$ cat src/rtl/robo_pkg.sv
// Shared types and constants for the grid-robot navigation controller.
package robo_pkg;

  typedef enum logic [2:0] {
    ST_IDLE,
    ST_SENSE,
    ST_DECIDE,
    ST_ISSUE,
    ST_SETTLE,
    ST_DONE,
    ST_STUCK
  } state_t;

  typedef enum logic [2:0] {
    ACT_NONE,
    ACT_ADV,
    ACT_LEFT,
    ACT_RIGHT,
    ACT_REM
  } action_t;

  localparam logic [1:0] ORI_N = 2'd0;
  localparam logic [1:0] ORI_E = 2'd1;
  localparam logic [1:0] ORI_S = 2'd2;
  localparam logic [1:0] ORI_W = 2'd3;

  localparam int MAP_ROWS = 10;
  localparam int MAP_COLS = 20;

  // A left turn is three clockwise quarter turns.
  localparam logic [1:0] LEFT_EXTRA_PULSES = 2'd2;

  function automatic logic [1:0] rot_cw(input logic [1:0] ori);
    return ori + 2'd1;
  endfunction

endpackage

$ cat src/rtl/robo_cmd_issuer.sv
// Turns one action request into its command pulse train, with settle gaps, then acks.
module robo_cmd_issuer
  import robo_pkg::*;
#(
  parameter int SETTLE_CYC = 1
) (
  input  logic    clock_i,
  input  logic    reset_i,
  input  logic    go_i,
  input  action_t act_i,
  output logic    avancar_o,
  output logic    girar_o,
  output logic    remover_o,
  output logic    next_pulse_o,
  output logic    ack_o
);

  localparam int CNT_W = (SETTLE_CYC > 1) ? $clog2(SETTLE_CYC) : 1;

  typedef enum logic [1:0] {
    ISS_IDLE,
    ISS_PULSE,
    ISS_SETTLE
  } iss_t;

  iss_t             st_q, st_d;
  logic [CNT_W-1:0] cnt_q, cnt_d;
  logic [1:0]       reps_q, reps_d;
  logic             adv_q, adv_d;
  logic             gir_q, gir_d;
  logic             rem_q, rem_d;
  logic             last_settle;

  always_ff @(posedge clock_i) begin
    if (reset_i) begin
      st_q   <= ISS_IDLE;
      cnt_q  <= '0;
      reps_q <= '0;
      adv_q  <= 1'b0;
      gir_q  <= 1'b0;
      rem_q  <= 1'b0;
    end else begin
      st_q   <= st_d;
      cnt_q  <= cnt_d;
      reps_q <= reps_d;
      adv_q  <= adv_d;
      gir_q  <= gir_d;
      rem_q  <= rem_d;
    end
  end

  always_comb begin
    st_d        = st_q;
    cnt_d       = cnt_q;
    reps_d      = reps_q;
    adv_d       = 1'b0;
    gir_d       = 1'b0;
    rem_d       = 1'b0;
    last_settle = (st_q == ISS_SETTLE) && (cnt_q == '0);

    case (st_q)
      ISS_IDLE: begin
        if (go_i) begin
          st_d = ISS_PULSE;
          case (act_i)
            ACT_ADV:   adv_d = 1'b1;
            ACT_REM:   rem_d = 1'b1;
            ACT_RIGHT: gir_d = 1'b1;
            ACT_LEFT: begin
              gir_d  = 1'b1;
              reps_d = LEFT_EXTRA_PULSES;
            end
            default: ;
          endcase
        end
      end
      ISS_PULSE: begin
        st_d  = ISS_SETTLE;
        cnt_d = CNT_W'(SETTLE_CYC - 1);
      end
      ISS_SETTLE: begin
        if (cnt_q != '0) begin
          cnt_d = cnt_q - CNT_W'(1);
        end else if (reps_q != '0) begin
          reps_d = reps_q - 2'd1;
          gir_d  = 1'b1;
          st_d   = ISS_PULSE;
        end else begin
          st_d = ISS_IDLE;
        end
      end
      default: st_d = ISS_IDLE;
    endcase
  end

  assign avancar_o    = adv_q;
  assign girar_o      = gir_q;
  assign remover_o    = rem_q;
  assign next_pulse_o = last_settle && (reps_q != '0);
  assign ack_o        = last_settle && (reps_q == '0);

endmodule

$ cat src/rtl/robo_controlador.sv
// Left-hand wall-following navigation FSM: senses, decides one action, hands it to the issuer.
//  state  | meaning
//  IDLE   | waiting for start after reset
//  SENSE  | register sensor inputs
//  DECIDE | apply goal / limit / policy priority
//  ISSUE  | command pulse cycle
//  SETTLE | post-pulse wait
//  DONE   | goal reached, flag held
//  STUCK  | step or turn limit hit, flag held
module robo_controlador
  import robo_pkg::*;
#(
  parameter int STEP_W     = 16,
  parameter int MAX_STEPS  = 1000,
  parameter int MAX_TURNS  = 4,
  parameter int SETTLE_CYC = 1
) (
  input  logic              clock,
  input  logic              reset,
  input  logic              start,
  input  logic              head_in,
  input  logic              left_in,
  input  logic              under_in,
  input  logic              barrier_in,
  output logic              avancar,
  output logic              girar,
  output logic              remover,
  output logic              busy,
  output logic              done,
  output logic              stuck,
  output logic [STEP_W-1:0] step_count
);

  localparam int TURN_W = $clog2(MAX_TURNS + 1);

  state_t            state_q, state_d;
  logic [STEP_W-1:0] step_q, step_d;
  logic [TURN_W-1:0] turn_q, turn_d;
  logic              left_turn_q, left_turn_d;
  logic              busy_q, busy_d;
  logic              done_q, done_d;
  logic              stuck_q, stuck_d;
  logic              head_q, left_q, under_q, barrier_q;
  logic              go;
  action_t           act;
  logic              iss_next_pulse, iss_ack;

  always_ff @(posedge clock) begin
    if (reset) begin
      state_q     <= ST_IDLE;
      step_q      <= '0;
      turn_q      <= '0;
      left_turn_q <= 1'b0;
      busy_q      <= 1'b0;
      done_q      <= 1'b0;
      stuck_q     <= 1'b0;
      head_q      <= 1'b0;
      left_q      <= 1'b0;
      under_q     <= 1'b0;
      barrier_q   <= 1'b0;
    end else begin
      state_q     <= state_d;
      step_q      <= step_d;
      turn_q      <= turn_d;
      left_turn_q <= left_turn_d;
      busy_q      <= busy_d;
      done_q      <= done_d;
      stuck_q     <= stuck_d;
      if (state_q == ST_SENSE) begin
        head_q    <= head_in;
        left_q    <= left_in;
        under_q   <= under_in;
        barrier_q <= barrier_in;
      end
    end
  end

  always_comb begin
    state_d     = state_q;
    step_d      = step_q;
    turn_d      = turn_q;
    left_turn_d = left_turn_q;
    busy_d      = busy_q;
    done_d      = done_q;
    stuck_d     = stuck_q;
    go          = 1'b0;
    act         = ACT_NONE;

    case (state_q)
      ST_IDLE, ST_DONE, ST_STUCK: begin
        if (start) begin
          state_d     = ST_SENSE;
          step_d      = '0;
          turn_d      = '0;
          left_turn_d = 1'b0;
          done_d      = 1'b0;
          stuck_d     = 1'b0;
          busy_d      = 1'b1;
        end
      end
      ST_SENSE: state_d = ST_DECIDE;
      ST_DECIDE: begin
        if (under_q) begin
          state_d = ST_DONE;
          done_d  = 1'b1;
          busy_d  = 1'b0;
        end else if ((step_q == STEP_W'(MAX_STEPS)) || (turn_q == TURN_W'(MAX_TURNS))) begin
          state_d = ST_STUCK;
          stuck_d = 1'b1;
          busy_d  = 1'b0;
        end else begin
          state_d = ST_ISSUE;
          go      = 1'b1;
          if (!left_q && !left_turn_q) begin
            act         = ACT_LEFT;
            left_turn_d = 1'b1;
          end else if (!head_q) begin
            act         = ACT_ADV;
            left_turn_d = 1'b0;
            turn_d      = '0;
            if (step_q != '1) step_d = step_q + STEP_W'(1);
          end else if (barrier_q) begin
            act = ACT_REM;
          end else begin
            act         = ACT_RIGHT;
            left_turn_d = 1'b0;
            turn_d      = turn_q + TURN_W'(1);
          end
        end
      end
      ST_ISSUE: state_d = ST_SETTLE;
      ST_SETTLE: begin
        if (iss_ack)             state_d = ST_SENSE;
        else if (iss_next_pulse) state_d = ST_ISSUE;
      end
      default: state_d = ST_IDLE;
    endcase
  end

  robo_cmd_issuer #(
    .SETTLE_CYC(SETTLE_CYC)
  ) u_issuer (
    .clock_i     (clock),
    .reset_i     (reset),
    .go_i        (go),
    .act_i       (act),
    .avancar_o   (avancar),
    .girar_o     (girar),
    .remover_o   (remover),
    .next_pulse_o(iss_next_pulse),
    .ack_o       (iss_ack)
  );

  assign busy       = busy_q;
  assign done       = done_q;
  assign stuck      = stuck_q;
  assign step_count = step_q;

endmodule
$ cat config.mk
export PLATFORM = ihp-sg13g2
export DESIGN_NAME = robo_controlador
export DESIGN_NICKNAME = d
export VERILOG_FILES = /design/src/rtl/robo_pkg.sv /design/src/rtl/robo_cmd_issuer.sv /design/src/rtl/robo_controlador.sv
export SDC_FILE = /design/constraint.sdc
export NUM_CORES = 1
export LEC_CHECK = 0
export ABC_AREA = 1
export BUFFER_PORTS_ARGS = -buffer_cell sg13g2_buf_2
export CAP_MARGIN = 30
export CORE_AREA = 18 18 102 105
export CTS_BUF_LIST = sg13g2_buf_2 sg13g2_buf_4 sg13g2_buf_8
export CTS_CLUSTER_SIZE = 8
export DETAILED_ROUTE_END_ITERATION = 6
export DIE_AREA = 0 0 120 123
export PLACE_DENSITY_LB_ADDON = 0.15
export SYNTH_ARGS = -nofsm -noshare
export SYNTH_HDL_FRONTEND = slang
export SYNTH_SLANG_ARGS = --single-unit
export TNS_END_PERCENT = 10
$ cat constraint.sdc
create_clock -name clock -period 1.64 [get_ports clock]
set_input_delay 0.328 -clock clock [delete_from_list [all_inputs] [get_ports clock]]
set_output_delay 0.328 -clock clock [all_outputs]
set_load 0.01 [all_outputs]
==> results.toml, run 1 <==
[synthesis]
synth_seq_cells = 37
synth.top_cell.area_share = 0.4812
netlist_instances = 265
seq_area_frac_synth = 0.4812
yosysTopAreaCell = "dfrbpq_1"
yosysWarnings = 1
avgSynthCellArea_um2 = 14.21
synth.distinct_cells = 26
synth_area_mm2 = 0.003767
synthTopCellsByArea = "dfrbpq_1 (48%), nor2_1 (7.9%), nand2_1 (6.7%)"

[drt]
drcViolationCount = 0
ant_nets = 0
num_vias = 1884
first_pass_iters = 4
post_drt_via_cell_ratio = 5.204
wl_per_cell_um = 18.12
wl_um = 6561
drtIter0Drc = 128

[floorplan]
io_pins = 29
dieArea_mm2 = 0.01476
tapCellCount = 0
core_area_mm2 = 0.006946
start_util = 0.5423
die_w_um = 120
num_rows = 22
die_y_um = 123

[pwr]
power.share.sequential = 0.523
total_power_mw = 3.012
leakagePower_nw = 161.3
power.density_mw_per_mm2 = 662.0
p_int_mw = 2.075
switching_share = 0.3111
clockPowerShare = 0.136
vdd_drop_max_mv = 15.33
p_switching_mw = 0.9371
comb_power_share = 0.341

[cts]
cts_root_buffer = "buf_4"
cts_hold_buffers = 0
cts_tree = "built"
cts_buffer_depth = 2
clk_pin_slew_ns = 0.04
clk_latency_ns = 0.22
clkSinkCount = 37
numCtsBuffers = 9
htree_levels = 3

[sta]
setup_violations = 0
period_minus_slack_ns = 1.557
drv_fanout = 0
hold_viol = 0
finClkSkew_ns = 0.004867
drv_slew = 0
fmax_mhz = 642.1
tightest_slew_ns = 0.2044
maxSlewHeadroom = 0.9185
min_period_over_period = 0.9496

[critical_path]
cp.arrival_ns = 1.64
worst_r2r_path_depth = 11
timing.critical_path.mode_cell = "nand2_1"
slowest_stage = "dfrbpq_1"
path_class = "reg -> reg"
end_kind = "flop"
cp_top_family = "simple AND/OR/NAND/NOR gates"
crit_chain = "inv_2 -> nor3_2 -> nand3_1 -> nand2_1 -> nand2_1 -> nor2_2 -> nand2_2 -> buf_2 -> nand2_1 -> nand2_1 -> a21oi_1"
ff2ff_setup_slack_ns = 0.08
start_kind = "flop"
cp.required_ns = 1.73
path_max_fanout = 5
r2r-end = "step_count[2]"
r2r-start = "state_q[1]"
slowest_delay_ns = 0.23
critPathBufInv = 2

[global_route]
grt_pass1_wl_um = 10560
antenna_found_initial = 0
overflow = 0
grt_max_degree = 9
groute.usage.overall = 0.06355
grt_pass1_vias = 1893

[final_layout]
syn_to_final_growth_pct = 20.81
drive_gt1_frac = 0.1685
final_nets = 368
nFillCells = 398
num_antenna_cells = 0
final_util = 0.6552
finalInstanceArea_mm2 = 0.004551

[outcome]
outcome = "complete, no violations"

[min_path]
hold_path_depth = 3
hp-class = "in -> reg"
hold_path_end = "barrier_q"
hp-start = "barrier_in"

[placed_design]
globalplace.congestion = 0.4570
placement.io_buffers = 28
dp_hpwl_um = 5041
place_area_mm2 = 0.004295

[job]
drv_cap = 0
[through the flow]
step / worst slack, ns / cells / hold slack [ns] / setup TNS (ns)
floorplan: 0.1742 / 301 / 0.2352 / 0
global placement: 0.07946 / 337 / 0.2572 / 0
detailed placement: 0.06438 / 337 / 0.2650 / 0
CTS: 0.03761 / 349 / 0.2718 / 0
global route: -0.04773 / 362 / 0.2591 / -0.3423
finish: 0.08271 / 362 / 0.2736 / 0
[Yosys cell counts]
master / count
a21o_1: 1
a21oi_1: 25
a221oi_1: 1
and3_1: 1
buf_1: 2
buf_4: 2
buf_8: 2
dfrbpq_1: 37
inv_1: 35
inv_2: 1
inv_4: 1
nand2_1: 35
nand2_2: 3
nand2b_1: 6
nand3_1: 16
nand3b_1: 2
nand4_1: 1
nor2_1: 41
nor2_2: 4
nor2b_1: 5
nor3_1: 12
nor3_2: 9
nor4_1: 3
o21ai_1: 17
tiehi: 1
xnor2_1: 2
[cells by family after synthesis]
group                     Yosys count  share of synthesized area
DFF                                37                     0.4812
buffers and inverters              43                    0.07948
xor gates and xnor gates            2                   0.007707
and+or+nand+nor                   138                     0.3213
other                               1                   0.001927
AOI/OAI and AO/OA                  44                     0.1084
[power groups by stage]
stage / clock network (mW) / registers, mW / logic (mW)
6_report: 0.409 / 1.58 / 1.03
5_1_grt: 0.465 / 1.59 / 1.15
4_1_cts: 0.422 / 1.57 / 0.934
3_5_place_dp: 0 / 1.59 / 0.929
3_3_place_gp: 0 / 1.58 / 0.923
2_1_floorplan: 0 / 1.58 / 0.747
[final cells by class]
cell class | count | area [um^2] | share of cell area
Clock inverter | 3 | 16.33 | 0.003589
Multi-Input combinational cell | 184 | 1647 | 0.3620
Clock buffer | 9 | 130.6 | 0.02871
Sequential cell | 37 | 1816 | 0.3991
Inverter | 37 | 210.5 | 0.04625
Tie cell | 37 | 268.5 | 0.05901
Timing Repair Buffer | 55 | 460.9 | 0.1013
[worst max path at each step]
stage                             start             end  slack (ns)  cells past startpoint
after floorplan           step_count[0]   step_count[4]        0.17                     12
after global placement       state_q[1]   step_count[5]        0.08                     11
after detailed placement     state_q[1]  step_count[10]        0.06                     11
after CTS                    state_q[1]   step_count[2]        0.04                     11
after global routing      step_count[0]  step_count[11]       -0.05                     12
final                        state_q[1]   step_count[2]        0.08                     11
[what timing repair did]
item                       in CTS  in global routing
gates resized for setup         0                  6
hold endpoints to repair        0                  0
setup buffers                   0                 13
setup endpoints to repair       0                 12
[routing by layer]
layer   routed length (um)  track usage  part of all wire  vias up
Metal1                   -            -                 -     1043
Metal2                3403       0.1516              0.52      823
Metal3                3068       0.1067              0.47       18
Metal4                  89            0             0.014        0
Metal5                   0            0                 0        -
[layout by cell type, fill, tap and decap left out, drive strengths merged, types with 2 or more instances in the layout]
| master | synthesis | layout |
|---|---|---|
| nor3 | 21 | 21 |
| inv | 37 | 40 |
| a21oi | 25 | 25 |
| nor2b | 5 | 5 |
| nor2 | 45 | 45 |
| nor4 | 3 | 3 |
| tiehi | 1 | 37 |
| xnor2 | 2 | 2 |
| o21ai | 17 | 17 |
| buf | 6 | 64 |
| nand3 | 16 | 16 |
| dfrbpq | 37 | 37 |
| nand2 | 38 | 38 |
| nand2b | 6 | 6 |
| nand3b | 2 | 2 |
[flip-flops by register name, summed over array words and instances (netlist names)]
signal,count
u_issuer.remover_o,1
turn_q,3
left_turn_q,1
under_q,1
stuck,1
u_issuer.girar_o,1
left_q,1
done,1
u_issuer.avancar_o,1
step_count,16
head_q,1
busy,1
state_q,3
u_issuer.reps_q,2
u_issuer.st_q,2
barrier_q,1
[worst min-delay path: stages]
cell     delay [ns]
buf_2          0.06
inv_1          0.03
a21oi_1        0.05
No activity file was read; power rests on OpenSTA's default activity.
==> run 2, diff against run 1 <==
--- a/config.mk
+++ b/config.mk
@@ -7,9 +7,9 @@
 export LEC_CHECK = 0
 export ABC_AREA = 1
 export BUFFER_PORTS_ARGS = -buffer_cell sg13g2_buf_2
-export CAP_MARGIN = 30
+export CAP_MARGIN = 20
 export CORE_AREA = 18 18 102 105
-export CTS_BUF_LIST = sg13g2_buf_2 sg13g2_buf_4 sg13g2_buf_8
+export CTS_BUF_LIST = sg13g2_buf_8
 export CTS_CLUSTER_SIZE = 8
 export DETAILED_ROUTE_END_ITERATION = 6
 export DIE_AREA = 0 0 120 123
==> constraint.sdc (replaced) <==
create_clock -name clock -period 1.7 [get_ports clock]
set_input_delay 0.34 -clock clock [delete_from_list [all_inputs] [get_ports clock]]
set_output_delay 0.34 -clock clock [all_outputs]
set_load 0.01 [all_outputs]
==> run 2 against run 1 <==
Utilization up 0.89 points; highest routed layer unchanged; first-iteration DRC count down 0.78%; flip-flop and latch count unchanged; cell count down 0.28%; clock power up 53%; critical path depth up 1.
==> results.toml, run 2 (synthesis results as in run 1) <==
[outcome]
outcome = "complete, no violations"

[pwr]
vdd_drop_max_mv = 6.871
power.density_mw_per_mm2 = 673.2
leakagePower_nw = 157.6

[critical_path]
cp_top_family = "simple AND/OR/NAND/NOR gates"
slowest_stage = "dfrbpq_1"
slowest_delay_ns = 0.22
ff2ff_setup_slack_ns = 0.12
cp.required_ns = 1.75
critPathBufInv = 2
path_class = "reg -> reg"
start_kind = "flop"
cp.arrival_ns = 1.63
crit_chain = "nand2_2 -> nor3_2 -> nand4_1 -> nor3_2 -> nand3_1 -> nor2_2 -> nand2_2 -> nand2_2 -> inv_4 -> buf_1 -> nor2_1 -> nor3_2"
path_max_fanout = 8
end_kind = "flop"

[drt]
num_vias = 1889
wl_per_cell_um = 19.34
drcViolationCount = 0
dr_wl_metal3_um = 3137
drtIter0Drc = 127
ant_nets = 0
wl_metal2_um = 3721
metal4_length_um = 122
first_pass_iters = 4
wl_um = 6981
post_drt_via_cell_ratio = 5.233

[cts]
clk_pin_slew_ns = 0.03
cts_root_buffer = "buf_8"
numCtsBuffers = 9
cts_hold_buffers = 0
htree_levels = 3
clk_latency_ns = 0.17
clkSinkCount = 37
cts_tree = "built"
cts_buffer_depth = 2

[min_path]
hp-class = "reg -> reg"

[final_layout]
largest_reg_flops = 16
layout_commonest_cell = "nor2_1"
mostFrequentLayoutCells = "nor2_1 (41), inv_1 (38), dfrbpq_1 (37), tiehi (37), nand2_1 (35)"
drive_gt1_frac = 0.1579
syn_to_final_growth_pct = 22.45
final_nets = 367
fin_cells = 361
num_antenna_cells = 0
multiInputGateArea_mm2 = 0.001647
nFillCells = 409
seqCellArea_mm2 = 0.001813

[sta]
drv_slew = 0
min_period_over_period = 0.9285
hold_viol = 0
setup_violations = 0
drv_fanout = 0
fmax_mhz = 633.5
period_minus_slack_ns = 1.578
finClkSkew_ns = 0.002542
tightest_slew_ns = 0.1997
maxSlewHeadroom = 0.9204
finalSetupTns_ns = 0

[global_route]
groute.usage.overall = 0.06788
grt_pass1_wl_um = 11200
grt_max_degree = 9
antenna_found_initial = 0
grt_pass1_vias = 1928
overflow = 0

[floorplan]
start_util = 0.5423
tapCellCount = 0
num_rows = 22
io_pins = 29
die_y_um = 123
die_w_um = 120
core_area_mm2 = 0.006946
dieArea_mm2 = 0.01476

[placed_design]
dp_cells = 335
placement.io_buffers = 28
globalplace.congestion = 0.4565
dp_hpwl_um = 5283

[job]
drv_cap = 0
## run 2: stage by stage
stage	worst slack [ns]	area (um^2)	power, mW	hold slack [ns]	utilization
after global placement	0.1734	4278	2.409	0.2602	0.6160
after detailed placement	0.09716	4278	2.425	0.2780	0.6160
after floorplan	0.2342	4028	2.247	0.2352	-
after CTS	0.08584	4507	3.064	0.2844	0.6489
final	0.1216	4612	3.105	0.2872	0.6641
after global routing	-0.05823	4612	3.285	0.2981	0.6641
## run 2: final cells by class
cell class	instances	area share
multi-input cells	184	0.3572
flip-flops and latches	37	0.3930
tie cells	37	0.05822
clock inverters	3	0.003541
repair buffers	54	0.09677
clock buffers	9	0.04603
inverters	37	0.04524
## run 2: worst paths after layout
path | startpoint | to | depth (start not counted)
setup / recovery | step_count[0] | step_count[4] | 12
hold / removal | head_q | u_issuer.avancar_o | 1
setup reg to reg | step_count[0] | step_count[4] | 12
hold reg to reg | head_q | u_issuer.avancar_o | 1
## run 2: report_power, final
group,switching [mW],total (mW),internal [mW]
clock,0.233,0.626,0.393
sequential,0.0909,1.52,1.43
combinational,0.615,0.958,0.343
## run 2: metal layers
metal | vias to the layer above | share of wire | global-route usage
Metal2 | 825 | 0.53 | 0.1646
Metal3 | 26 | 0.45 | 0.1119
Metal5 | - | 0 | 0
Metal1 | 1038 | - | -
Metal4 | 0 | 0.017 | 0
## run 2: timing repair
item	in CTS	in global routing
hold endpoints to repair	0	0
setup buffers	0	14
setup endpoints to repair	0	11
resized for setup	0	2
